==> config.mk <==
export PLATFORM = ihp-sg13g2
export DESIGN_NAME = w5300_parallel_bus
export DESIGN_NICKNAME = d
export VERILOG_FILES = /design/src/rtl/w5300_pkg.sv /design/src/rtl/w5300_parallel_bus.sv
export SDC_FILE = /design/constraint.sdc
export NUM_CORES = 1
export LEC_CHECK = 0
export BUFFER_PORTS_ARGS = -buffer_cell sg13g2_buf_4
export CAP_MARGIN = 30
export CORE_MARGIN = 20
export CORE_UTILIZATION = 57
export DETAILED_ROUTE_END_ITERATION = 12
export GPL_TIMING_DRIVEN = 0
export PLACE_DENSITY = 0.95
export REMOVE_ABC_BUFFERS = 1
export SYNTH_ARGS = -nofsm -noshare
export SYNTH_HDL_FRONTEND = slang
export SYNTH_SLANG_ARGS = --single-unit
==> constraint.sdc <==
create_clock -name clk -period 2.89 [get_ports clk]
set_input_delay 0.1445 -clock clk [delete_from_list [all_inputs] [get_ports clk]]
set_output_delay 0.1445 -clock clk [all_outputs]
set_load 0.01 [all_outputs]
==> src/rtl/w5300_pkg.sv <==
// Shared W5300 definitions: control-word fields, bus FSM states, register
// addresses used by the UDP controller, and a cycle-count helper.
package w5300_pkg;

  // caddr field positions
  localparam int CADDR_VALID_N  = 11;
  localparam int CADDR_RD       = 10;
  localparam int CADDR_ADDR_MSB = 9;

  // A few W5300 direct-mode register byte addresses
  localparam logic [9:0] REG_MR   = 10'h000;
  localparam logic [9:0] REG_IR   = 10'h002;
  localparam logic [9:0] REG_IMR  = 10'h004;
  localparam logic [9:0] REG_SHAR = 10'h008;
  localparam logic [9:0] REG_IDR  = 10'h0FE;
  localparam logic [9:0] REG_S0   = 10'h200;

  typedef enum logic [2:0] {
    ST_RST_LOW,
    ST_PLL_WAIT,
    ST_PWR_DONE,
    ST_IDLE,
    ST_SETUP,
    ST_STROBE,
    ST_HOLD,
    ST_DONE
  } bus_state_t;

  // Clock cycles covering ns at mhz, rounded up, never below one
  function automatic int ns_to_cycles(input int ns, input int mhz);
    int c;
    c = (ns * mhz + 999) / 1000;
    return (c < 1) ? 1 : c;
  endfunction

endpackage

==> src/rtl/w5300_parallel_bus.sv <==
// W5300 16-bit direct-address bus engine: hardware reset / PLL-lock wait,
// then one timed register read or write per request on caddr.
module w5300_parallel_bus
  import w5300_pkg::*;
#(
  parameter int CLK_FREQ    = 100,
  parameter int T_SETUP_NS  = 10,
  parameter int T_STROBE_NS = 70,
  parameter int T_HOLD_NS   = 10,
  parameter int RST_LOW_US  = 2,
  parameter int PLL_LOCK_US = 10000
) (
  input  logic        clk,
  input  logic        rst_n,
  input  logic [11:0] caddr,
  input  logic [15:0] wr_data,
  output logic [15:0] rd_data,
  output logic        op_status,
  output logic        w_rst_n,
  output logic [9:0]  w_addr,
  output logic        w_cs_n,
  output logic        w_rd_n,
  output logic        w_wr_n,
  input  logic [15:0] w_data_i,
  output logic [15:0] w_data_o,
  output logic        w_data_oe
);

  localparam int N_SETUP  = ns_to_cycles(T_SETUP_NS, CLK_FREQ);
  localparam int N_STROBE = ns_to_cycles(T_STROBE_NS, CLK_FREQ);
  localparam int N_HOLD   = ns_to_cycles(T_HOLD_NS, CLK_FREQ);
  localparam int N_RST    = RST_LOW_US * CLK_FREQ;
  localparam int N_PLL    = PLL_LOCK_US * CLK_FREQ;

  localparam int MAX_A   = (N_RST > N_PLL) ? N_RST : N_PLL;
  localparam int MAX_B   = (N_SETUP > N_STROBE) ? N_SETUP : N_STROBE;
  localparam int MAX_C   = (MAX_B > N_HOLD) ? MAX_B : N_HOLD;
  localparam int MAX_CNT = (MAX_A > MAX_C) ? MAX_A : MAX_C;
  localparam int CW      = $clog2(MAX_CNT) + 1;

  // Counter reload: a phase of n cycles counts n-1 down to 0
  function automatic logic [CW-1:0] ld(input int n);
    return CW'(n - 1);
  endfunction

  bus_state_t    state;
  logic [CW-1:0] cnt;
  logic          is_rd;
  logic          cnt_zero;

  assign cnt_zero = (cnt == '0);

  // Bus FSM: every pin is a register; async reset drops all strobes at once
  always_ff @(posedge clk or negedge rst_n) begin
    if (!rst_n) begin
      state     <= ST_RST_LOW;
      cnt       <= ld(N_RST);
      is_rd     <= 1'b0;
      w_rst_n   <= 1'b0;
      w_cs_n    <= 1'b1;
      w_rd_n    <= 1'b1;
      w_wr_n    <= 1'b1;
      w_data_oe <= 1'b0;
      w_addr    <= '0;
      w_data_o  <= '0;
      rd_data   <= '0;
      op_status <= 1'b0;
    end else begin
      op_status <= 1'b0;
      case (state)
        ST_RST_LOW: begin
          if (cnt_zero) begin
            w_rst_n <= 1'b1;
            cnt     <= ld(N_PLL);
            state   <= ST_PLL_WAIT;
          end else cnt <= cnt - 1'b1;
        end
        ST_PLL_WAIT: begin
          if (cnt_zero) begin
            op_status <= 1'b1;
            state     <= ST_PWR_DONE;
          end else cnt <= cnt - 1'b1;
        end
        ST_PWR_DONE: state <= ST_IDLE;
        ST_IDLE: begin
          if (!caddr[CADDR_VALID_N]) begin
            is_rd  <= caddr[CADDR_RD];
            w_addr <= caddr[CADDR_ADDR_MSB:0];
            w_cs_n <= 1'b0;
            if (!caddr[CADDR_RD]) begin
              w_data_o  <= wr_data;
              w_data_oe <= 1'b1;
            end
            cnt   <= ld(N_SETUP);
            state <= ST_SETUP;
          end
        end
        ST_SETUP: begin
          if (cnt_zero) begin
            if (is_rd) w_rd_n <= 1'b0;
            else       w_wr_n <= 1'b0;
            cnt   <= ld(N_STROBE);
            state <= ST_STROBE;
          end else cnt <= cnt - 1'b1;
        end
        ST_STROBE: begin
          if (cnt_zero) begin
            w_rd_n <= 1'b1;
            w_wr_n <= 1'b1;
            if (is_rd) rd_data <= w_data_i;
            cnt   <= ld(N_HOLD);
            state <= ST_HOLD;
          end else cnt <= cnt - 1'b1;
        end
        ST_HOLD: begin
          if (cnt_zero) begin
            w_cs_n    <= 1'b1;
            w_data_oe <= 1'b0;
            op_status <= 1'b1;
            state     <= ST_DONE;
          end else cnt <= cnt - 1'b1;
        end
        ST_DONE: state <= ST_IDLE;
        default: state <= ST_RST_LOW;
      endcase
    end
  end

endmodule

# After elaboration in Yosys (flattened, before gate mapping)
# Cells that the tools add are included.
[totals] output_inout_bits=48 regBits=73 inputBits=46 word_cells=77
[op_classes] muxes=28 n_bitwise=2 eq_ne=17 n_reduce_logical=17 n_addsub=1
[op_table] cell="2-to-1 mux 21 bit" count=5
[op_table] cell="case mux 21 bit (5 select lines)" count=1
[op_table] cell="logical NOT 21 bit" count=1
[op_table] cell="case mux 3 bit (7 select lines)" count=1
[op_table] cell="subtractor 21 x 1 -> 21 bit (second input constant)" count=1
[op_table] cell="inequality test 2 bit (second input constant)" count=10
[op_table] cell="2-to-1 mux 3 bit" count=6
[op_table] cell="== test 3 bit (second input constant)" count=4
[op_table] cell="AND reduction 3 bit" count=4
[op_table] cell="AND reduction 4 bit" count=3
[op_table] cell="2-to-1 mux 1 bit" count=11
[op_table] cell="case mux 1 bit (2 select lines)" count=4
[op_table] cell="== test 3 x 2 -> 1 bit (second input constant)" count=2
[op_table] cell="AND reduction 6 bit" count=1
[op_table] cell="nonzero test 5 bit" count=1
[op_table] cell="AND reduction 2 bit" count=2
[op_table] cell="nonzero test 2 bit" count=2
[op_table] cell="OR reduction 2 bit" count=2
[op_table] cell="== test 3 x 1 -> 1 bit (second input constant)" count=1
[op_table] cell="logical NOT 3 bit" count=1
[op_table] cell="inverter 1 bit" count=2

# Depth between registers and ports, before layout
# Gate-level depths: netlist (run 1).
[logic_depth] ltp_word=4 ltp_mapped=9 mapped_depth_nobuf=6

# Worst setup path before layout (run 1)
# No wires, ideal clock.
[synth_path] path_type="reg-to-reg" from="register cnt[0]" to="register rd_data[0]" path_buffers=2 synth_period_minus_slack_ns=1.667 setup_slack_ns=1.223 setup_time_ns=0.122 arrival_time_ns=1.546 required_ns=2.768 stages_incl_launch_ff=8 path_cell_list="dfrbpq_1 nand3_1 nor4_2 nand3_1 buf_4 nor4_2 buf_8 mux2_1"
[synth_via] elab_chain_len=2
[synth_lines] element="start, declared" line="w5300_parallel_bus.sv:47" rtl="logic [CW-1:0] cnt;"
[synth_lines] element="start signal, assigned" line="w5300_parallel_bus.sv:57" rtl="cnt <= ld(N_RST);"
[synth_lines] element="start signal, assigned" line="w5300_parallel_bus.sv:74" rtl="cnt <= ld(N_PLL);"
[synth_lines] element="start signal, assigned" line="w5300_parallel_bus.sv:76" rtl="end else cnt <= cnt - 1'b1;"
[synth_lines] element="logical NOT 21 bit" line="w5300_parallel_bus.sv:51" rtl="assign cnt_zero = (cnt == '0);"
[synth_lines] element="AND reduction 3 bit (no line)"
[synth_lines] element="end signal, assigned" line="w5300_parallel_bus.sv:110" rtl="if (is_rd) rd_data <= w_data_i;"
[synth_lines] element="end, declared" line="w5300_parallel_bus.sv:17" rtl="output logic [15:0] rd_data,"
# No other way between the ends.
# A chain may end at the register's enable or synchronous reset.

# Worst setup path after layout (run 1)
[layout_path] from="register cnt[0]" to="register rd_data[14]"
# The elaborated chain is that of the path after synthesis.

==> impl_results.md, run 1 <==
* Max incr delay on CP at roughly 0.40 ns
* PortBufs at 93
* CP endpoint kind: flop
* Number of global-route vias before repair at 2,893
* Setup_tns at 0 ns
* Initial DRC Count at 331
* Worst Skew at 0.0104 ns
* Routed via count at approximately 3,200
* Layout cell share with drive strength beyond 1 at 0.251
* Max-slew headroom at 0.800
* FF-to-FF Start: cnt[0]
* Synth Register Bits at 73
* Syn_area_per_cell at 20.7 sq um
* CP cell instances: nand3_1 > nor4_2 > nand3_1 > buf_1 > nor4_2 > buf_1 > buf_1 > mux2_1
* Final setup margin at 0.351 ns
* Final worst-path cycle share at 0.879
* CTS max path bufs at 2
* Well Taps at 0
* P per Cell Area at 461 nW/um^2
* Residual DRC count at 0
* Synth Cell Area at 5950 sq um
* Critical Path Start Type: flop
* Setup violators final at 0
* Result of the run: complete, but fails checks
* Pin count of the biggest net entering global routing at 17
* Pre-CTS setup slack at 0.624 ns
* Hold_ws at 0.0106 ns
* Antenna violations before repair at 0
* Reg-to-reg endpoint: rd_data[14]
* Final max-slew violation count at 0
* Post-CTS setup buffers at 0
* CP Capture Point: rd_data[14]
* Final nets at 492
* Unrepaired setup endpoints after global routing: no
* DP HPWL at 10.2 mm
* Worst-path clk slew at 0.04 ns
* Drt first pass iters at 4
* Count of final hold-check violations at 0
* Top Family by Delay on Critical Path: simple AND/OR/NAND/NOR gates
* Least-Margin Pin Slew at ~0.50 ns
* Number of vias per cell at just over 7
* Synth top area cells: dfrbpq_1 (60%), mux2_1 (13%), o21ai_1 (3.5%), nor2_1 (2.7%), a21oi_1 (2.0%)
* Rows at 26
* Crit path max fanout at 8
* GR Overflow Total at 0
* Cell taking the most area after synthesis: dfrbpq_1
* Final wirelength at 17.6 mm
* Drt wl/cell at 39.1 um
* Die W at ~140 um
* Number of max-cap violations at 0
* TritonCTS Sinks at 73
* Cells after Synth at 288
* Highest-delay cell along the critical path: nor4_2
* Top cells by count, synth: dfrbpq_1 (73), mux2_1 (44), o21ai_1 (23), nor2_1 (22)
* Reg2reg setup slack at 0.35 ns
* Initial Util at 0.595
* Die area at 20,200 sq um
* TritonCTS buffer count at 17
* Hold crit path type: input pin to flop
* Fillers at 289
* GRT Resource Usage Total at 0.107
* Core area at roughly 10,000 sq um
* Minimum clock period at 2.54 ns
* Yosys Warn Count at 1
* Leak pwr at 196 nW
* Crit path DAT at 2.75 ns
* Clk Latency, worst-skew pair at about 0.34 ns
* Metal3 WL at a little under 7 mm
* Synth top area share at 0.601
* Metal4 wire length at between 1.5 and 2 mm
* Worst path depth at 8
* H-tree depth at 4
* Syn-to-layout area delta at 39.8%
* Post-DRT Antenna Nets at 0
* Worst Setup SP: cnt[0]
* VDD IR max at 3.35 mV
* Crit Path Category: flop to flop
* Max-fanout violation count at 1
* R2R depth at 8
* Count leader, synth: dfrbpq_1
* Violated checks: max-fanout violations
* Netlist cell types at 26
* Crit path buffers/inverters at 3
* DIE HEIGHT at between 100 and 150 um
* CTS tree: built
* Req. time, crit path at 3.10 ns
* Sequential element share of the synthesized area at 0.601
* Routed Metal2 length at 8.95 mm
* First-pass GRT wire length at 23.0 mm
* Crit path top cell by count: buf_1
* Main synth FF type: dfrbpq_1
* I/O pin count at 94
* Peak Freq at slightly below 0.4 GHz
* Placer Congestion at 0.512
* Clock Tree Root: buf_4
* Diode count at 0
==> layer usage <==
layer	global-route usage	vias to the layer above	share of wire
Metal5	0	-	0.0034
Metal4	0.00327	7	0.11
Metal3	0.146	256	0.38
Metal2	0.298	1551	0.51
Metal1	-	1404	-
==> report_power, final <==
part           total [mW]  internal [mW]  switching, mW
Clock               0.721          0.424          0.297
Combinational        1.06          0.523          0.538
Sequential           2.06           1.86          0.192
==> repair_timing <==
action / CTS / global route
hold buffers: 15 / 16
resized for setup: 0 / 0
hold endpoints to repair: 15 / 16
==> cell usage in the layout (no fill, tap or decap), types with 6 or more instances in the layout <==
master,instances
nand2_1,15
buf_1,27
mux2_1,44
a21oi_1,13
dlygate4sd3_1,31
a22oi_1,6
o21ai_1,23
buf_4,94
nor3_1,12
buf_8,16
and2_1,7
a21o_1,8
dfrbpq_1,73
nor2_1,22
inv_1,22
==> cell type report <==
class | instances | area (sq um) | area share
Sequential cell | 73 | 3580 | 0.430
Multi-Input combinational cell | 188 | 2190 | 0.263
Timing Repair Buffer | 151 | 2050 | 0.246
Clock buffer | 17 | 392 | 0.0471
Inverter | 15 | 81.6 | 0.00981
Clock inverter | 7 | 38.1 | 0.00458
==> sequential cells by signal, summed over array words and instances, names as in the netlist <==
name       cells
cnt           21
rd_data       16
w_data_o      16
w_addr        10
state          3
is_rd          1
op_status      1
w_cs_n         1
w_data_oe      1
w_rd_n         1
w_rst_n        1
w_wr_n         1
==> per-stage QoR <==
stage / std cells / cell area, sq um / total power, mW / utilization
final: 451 / 8330 / 3.84 / 0.833
after global placement: 369 / 7190 / 2.90 / 0.719
after CTS: 435 / 8070 / 3.71 / 0.806
after global routing: 451 / 8330 / 3.96 / 0.833
after detailed placement: 396 / 7390 / 2.97 / 0.739
after floorplan: 276 / 5840 / 2.49 / -
==> how the worst min path moves through the flow <==
stage            startpoint     endpoint  slack [ns]  cells after the start
6_report       w_data_i[12]  rd_data[12]        0.01                      2
2_1_floorplan         rst_n       cnt[0]        0.24                      0
3_5_place_dp        cnt[20]      cnt[20]        0.26                      2
3_3_place_gp        cnt[20]      cnt[20]        0.26                      2
5_1_grt        w_data_i[12]  rd_data[12]       -0.02                      2
4_1_cts            caddr[3]    w_addr[3]      0.0002                      2
==> worst reg2reg max path, stage delays in order (launching register included) <==
cell      delay (ns)
dfrbpq_1        0.22
nand3_1         0.25
nor4_2          0.40
nand3_1         0.26
buf_1           0.24
nor4_2          0.23
buf_1           0.28
buf_1           0.29
mux2_1          0.25
==> kinds of logic (layout without fill, tap and decap cells) <==
group | Yosys count | after routing | share of synthesized area
AO/OA/AOI/OAI | 53 | 53 | 0.0902
buffers and inverters | 27 | 190 | 0.0323
multiplexers | 44 | 44 | 0.134
flip-flops | 73 | 73 | 0.601
AND/OR/NAND/NOR | 90 | 90 | 0.140
XOR/XNOR | 1 | 1 | 0.00244
Note: power is estimated with default switching activity, not from simulation.
==> run 2, diff against run 1 <==
--- a/config.mk
+++ b/config.mk
@@ -9,3 +9,3 @@
 export CAP_MARGIN = 30
-export CORE_MARGIN = 20
+export CORE_ASPECT_RATIO = 0.6
 export CORE_UTILIZATION = 57
==> constraint.sdc (replaced) <==
create_clock -name clk -period 2.89 [get_ports clk]
set_input_delay 0 -clock clk [delete_from_list [all_inputs] [get_ports clk]]
set_output_delay 0 -clock clk [all_outputs]
set_load 0.01 [all_outputs]
==> impl_results.md, run 2 (synthesized netlist as in run 1, its figures left out) <==
* Clk Latency, worst-skew pair at 0.34 ns (about the same)
* Placer Congestion at 0.581 (was 0.512)
* CTS max path bufs at 2 (unchanged)
* Cts hold-fix bufs at 46 (was 15)
* GRT Resource Usage Total at 0.136 (was 0.107)
* H-tree depth at 4 (unchanged)
* VDD IR max at 4.25 mV (was 3.35 mV)
* Fillers at 224 (was 289)
* Fin util at 0.863 (was 0.833)
* Hold_ws at 0.226 ns (was 0.0106 ns)
* TritonCTS buffer count at 17 (unchanged)
* Least-Margin Pin Slew at 0.471 ns (was 0.501 ns)
* CTS tree: built (unchanged)
* R2R depth at 9 (was 8)
* P per Cell Area at 455 nW/um^2 (was 461 nW/um^2)
* Diode count at 0 (unchanged)
* Number of global-route vias before repair at 3,273 (was 2,893)
* Top reg by flops: cnt (unchanged)
* Crit Path Category: flop to flop (unchanged)
* Well Taps at 0 (unchanged)
* Leak pwr at 192 nW (was 196 nW)
* Area after DPL at 7400 sq um (was 7390 sq um)
* Unrepaired setup endpoints after global routing: no (unchanged)
* Initial DRC Count at 333 (was 331)
* Final nets at 508 (was 492)
* Clock Tree Root: buf_4 (unchanged)
* Worst Skew at 0.0104 ns (about the same)
* Minimum clock period at 2.34 ns (was 2.54 ns)
* Req. time, crit path at 3.11 ns (was 3.10 ns)
* Post-CTS setup buffers at 0 (unchanged)
* Pre-CTS setup slack at 0.700 ns (was 0.624 ns)
* Violated checks: max-fanout violations (unchanged)
* Number of max-cap violations at 0 (unchanged)
* CTS resizes at 0 (unchanged)
* Antenna violations before repair at 0 (unchanged)
* Crit path max fanout at 8 (unchanged)
* Initial Util at 0.599 (was 0.595)
* Rows at 20 (was 26)
* Hold crit path type: input pin to asynchronous set/reset pin (was input pin to flop)
* Critical Path Start Type: flop (unchanged)
* Most common cell after layout, fill and taps aside: buf_4 (unchanged)
* Die area at 19,100 sq um (was 20,200 sq um)
* FF-to-FF Start: cnt[0] (unchanged)
* First-pass GRT wire length at 27.5 mm (was 23.0 mm)
* Peak Freq at 0.428 GHz (was 0.394 GHz)
* Setup violators final at 0 (unchanged)
* Reg-to-reg endpoint: cnt[3] (was rd_data[14])
* Finished Cell Area at 8580 sq um (was 8330 sq um)
* Number of vias per cell at 7.12 (was 7.14)
* Pin count of the biggest net entering global routing at 17 (unchanged)
* CP endpoint kind: flop (unchanged)
* Max-fanout violation count at 1 (unchanged)
* I/O pin count at 94 (unchanged)
* PortBufs at 93 (unchanged)
* Layout cell share with drive strength beyond 1 at 0.242 (was 0.251)
* Count of final hold-check violations at 0 (unchanged)
* Result of the run: complete, but fails checks (unchanged)
* Final worst-path cycle share at 0.809 (was 0.879)
* Placed Instances at 397 (was 396)
* Max-slew headroom at 0.812 (was 0.800)
* GR Overflow Total at 0 (unchanged)
* Drt first pass iters at 5 (was 4)
* Die W at 167 um (was 142 um)
* Routed via count at 3,325 (was 3,218)
* Residual DRC count at 0 (unchanged)
* Core area at 9940 sq um (was 10,000 sq um)
* Crit path DAT at 2.55 ns (was 2.75 ns)
* Post-DRT Antenna Nets at 0 (unchanged)
* Max reg flops at 21 (unchanged)
* Most frequent cells in the layout: buf_4 (94), dfrbpq_1 (73), dlygate4sd3_1 (46) (was buf_4 (94), dfrbpq_1 (73), mux2_1 (44))
* Syn-to-layout area delta at 44.1% (was 39.8%)
* Post-route insts no fill at 467 (was 451)
* Total power at 3.90 mW (was 3.84 mW)
* Drt wl/cell at 39.3 um (was 39.1 um)
* Final wirelength at 18.4 mm (was 17.6 mm)
* DP HPWL at 10.7 mm (was 10.2 mm)
* Final setup margin at 0.553 ns (was 0.351 ns)
* Worst-path clk slew at 0.03 ns (was 0.04 ns)
* TritonCTS Sinks at 73 (unchanged)
* DIE HEIGHT at 114 um (was 142 um)
* Final max-slew violation count at 0 (unchanged)
* Setup_tns at 0 ns (unchanged)
* Largest registers: cnt: 21 flops, rd_data: 16 flops, w_data_o: 16 flops (unchanged)
* Reg2reg setup slack at 0.55 ns (was 0.35 ns)
[run 2: cell types whose count changed in the layout (fill, tap and decap cells not counted)]
| cell | before | now |
|---|---|---|
| buf_1 | 27 | 28 |
| dlygate4sd3_1 | 31 | 46 |
[run 2: how the worst max path moves through the flow]
| stage | startpoint | end | cells past startpoint |
|---|---|---|---|
| floorplan | cnt[0] | rd_data[0] | 5 |
| global placement | cnt[0] | rd_data[13] | 5 |
| detailed placement | cnt[0] | cnt[3] | 9 |
| CTS | cnt[0] | cnt[3] | 9 |
| global route | cnt[0] | cnt[3] | 9 |
| finish | cnt[0] | cnt[3] | 9 |
[run 2: report_power, final]
group	total (mW)	internal, mW	switching [mW]
combinational	1.10	0.547	0.556
sequential	2.07	1.86	0.203
clock	0.733	0.425	0.308
total	3.90	2.84	1.07
[run 2: final cells by class]
class	count	area [sq um]	area share
Timing Repair Buffer	167	2300	0.269
Sequential cell	73	3580	0.417
Clock inverter	7	38.1	0.00444
Inverter	15	81.6	0.00952
Multi-Input combinational cell	188	2190	0.255
Clock buffer	17	392	0.0457
[run 2: layer usage]
layer	GRT usage	wire [um]
Metal2	0.342	8340
Metal3	0.209	8290
Metal4	0.0153	1690
Metal5	0	30
[run 2: critical path: stages, from the launching register on]
cell and delay [ns]:
dfrbpq_1 0.22, nand3_1 0.24, nor4_2 0.40, nand3_1 0.29, buf_1 0.23, a21oi_1 0.16, buf_1 0.23, buf_1 0.22
a21o_1 0.12, a21o_1 0.11
==> run 3, diff against run 2 <==
- CORE_UTILIZATION: 57 -> 53
- PLACE_DENSITY: 0.95 -> 0.91
- clock period: 2.89 -> 2.35 ns (I/O delays scaled with it)
==> impl_results.md, run 3 (synthesized netlist as in run 1, its figures left out) <==
* Top reg by flops: cnt (unchanged)
* Worst-path clk slew at 0.03 ns (about the same)
* Number of max-cap violations at 0 (unchanged)
* Drt first pass iters at 4 (was 5)
* Clock Tree Root: buf_4 (unchanged)
* Post-DRT Antenna Nets at 0 (unchanged)
* Crit path buffers/inverters at 3 (unchanged)
* Die area at 20,100 sq um (was 19,100 sq um)
* Rows at 21 (was 20)
* H-tree depth at 4 (unchanged)
* Violated checks: max-fanout violations (unchanged)
* Die W at 172 um (was 167 um)
* Placer Congestion at 0.542 (was 0.581)
* Routed via count at 3,011 (was 3,325)
* CTS tree: built (unchanged)
* Result of the run: complete, but fails checks (unchanged)
* Initial Util at 0.550 (was 0.599)
* Max reg flops at 21 (unchanged)
* Worst Skew at 0.00324 ns (was 0.0104 ns)
* Max incr delay on CP at 0.27 ns (was 0.40 ns)
* Crit path max fanout at 8 (unchanged)
* Final nets at 514 (was 508)
* GRT Resource Usage Total at 0.104 (was 0.136)
* Count of final hold-check violations at 0 (unchanged)
* VDD IR max at 8.00 mV (was 4.25 mV)
* CP endpoint kind: flop (unchanged)
* First-pass GRT wire length at 22.9 mm (was 27.5 mm)
* GR Overflow Total at 0 (unchanged)
* I/O pin count at 94 (unchanged)
* PortBufs at 93 (unchanged)
* Initial DRC Count at 330 (was 333)
* Largest registers: cnt: 21 flops, rd_data: 16 flops, w_data_o: 16 flops (unchanged)
* Uppermost layer routed: Metal5 (unchanged)
* Metal4 wire length at 972 um (was 1.69 mm)
* Final worst-path cycle share at 0.951 (was 0.809)
* Fillers at 337 (was 224)
* Highest-delay cell along the critical path: buf_1 (was nor4_2)
* Number of global-route vias before repair at 3,113 (was 3,273)
* DP HPWL at 9.89 mm (was 10.7 mm)
* Peak Freq at 0.448 GHz (was 0.428 GHz)
* Least-Margin Pin Slew at 0.418 ns (was 0.471 ns)
* Clk Latency, worst-skew pair at 0.34 ns (about the same)
* Leak pwr at 233 nW (was 192 nW)
* Hold crit path type: input pin to asynchronous set/reset pin (unchanged)
* Syn-to-layout area delta at 45.4% (was 44.1%)
* CP cell instances: nand3_1 > nor4_2 > nand3_1 > buf_1 > nor4_2 > buf_1 > buf_1 > mux2_1 (was nand3_1 > nor4_2 > nand3_1 > buf_1 > a21oi_1 > buf_1 > buf_1 > a21o_1 > a21o_1)
* Diode count at 0 (unchanged)
* R2R depth at 8 (was 9)
* Req. time, crit path at 2.57 ns (was 3.11 ns)
* DIE HEIGHT at 117 um (was 114 um)
* Minimum clock period at 2.23 ns (was 2.34 ns)
* CTS max path bufs at 2 (unchanged)
* P per Cell Area at 544 nW/um^2 (was 455 nW/um^2)
* Core area at 10,800 sq um (was 9940 sq um)
* Pin count of the biggest net entering global routing at 17 (unchanged)
* Most common cell after layout, fill and taps aside: buf_4 (unchanged)
* Layout cell share with drive strength beyond 1 at 0.245 (was 0.242)
* Well Taps at 0 (unchanged)
* Crit Path Category: flop to flop (unchanged)
* Crit path DAT at 2.45 ns (was 2.55 ns)
* Number of vias per cell at 6.37 (was 7.12)
* Metal3 WL at 6.74 mm (was 8.29 mm)
* Final wirelength at 15.5 mm (was 18.4 mm)
* Top Family by Delay on Critical Path: simple AND/OR/NAND/NOR gates (unchanged)
* Max-fanout violation count at 1 (unchanged)
* Crit path top cell by count: buf_1 (unchanged)
* Worst path depth at 8 (was 9)
* Hold_ws at 0.0116 ns (was 0.226 ns)
* Final max-slew violation count at 0 (unchanged)
* Antenna violations before repair at 0 (unchanged)
* Most frequent cells in the layout: buf_4 (94), dfrbpq_1 (73), dlygate4sd3_1 (48) (was buf_4 (94), dfrbpq_1 (73), dlygate4sd3_1 (46))
* Critical Path Start Type: flop (unchanged)
* Routed Metal2 length at 7.83 mm (was 8.34 mm)
* Residual DRC count at 0 (unchanged)
* TritonCTS buffer count at 17 (unchanged)
* Max-slew headroom at 0.833 (was 0.812)
* Fin util at 0.800 (was 0.863)
* Setup violators final at 0 (unchanged)
* TritonCTS Sinks at 73 (unchanged)
* Drt wl/cell at 32.9 um (was 39.3 um)
run 3: repair_timing:
item	CTS	global route
pin swaps	0	1
gates resized for setup	1	2
hold buffers	48	0
endpoints found under the setup margin	4	15
setup buffers	0	5
hold endpoints to repair	44	0
run 3: power by group:
part / total [mW] / switching [mW] / internal [mW]
clock network: 0.878 / 0.356 / 0.522
registers: 2.52 / 0.228 / 2.29
logic: 1.31 / 0.615 / 0.697
total: 4.71 / 1.20 / 3.51
run 3: worst paths after layout:
kind / from / end / slack (ns)
worst min register to register: cnt[20] / cnt[20] / 0.27
min in group clk: caddr[10] / is_rd / 0.23
worst max-delay path: cnt[0] / rd_data[11] / 0.12
worst min-delay path: rst_n / w_addr[3] / 0.01
max in group asynchronous: rst_n / w_data_o[11] / 1.45
worst max register to register: cnt[0] / rd_data[11] / 0.12
run 3: cell type report:
cell class	count	area (sq um)	share of cell area
inverters	15	81.6	0.00943
flip-flops and latches	73	3580	0.413
clock inverters	7	38.1	0.00440
clock buffers	17	392	0.0453
repair buffers	173	2370	0.274
multi-input cells	188	2200	0.254
run 3: through the flow:
step	power, mW	cells	cell area (sq um)	setup slack [ns]	TNS (ns)
floorplan	3.07	276	5840	0.327	0
global placement	3.57	369	7190	-0.122	-1.85
detailed placement	3.67	396	7390	-0.0396	-0.0473
CTS	4.63	468	8610	0.0163	0
global route	4.89	473	8660	-0.0465	-0.280
finish	4.71	473	8660	0.116	0
run 3: routing by layer:
metal	track usage	vias to the layer above
Metal1	-	1450
Metal2	0.259	1420
Metal3	0.160	137
Metal4	0.00579	4
Metal5	0	-
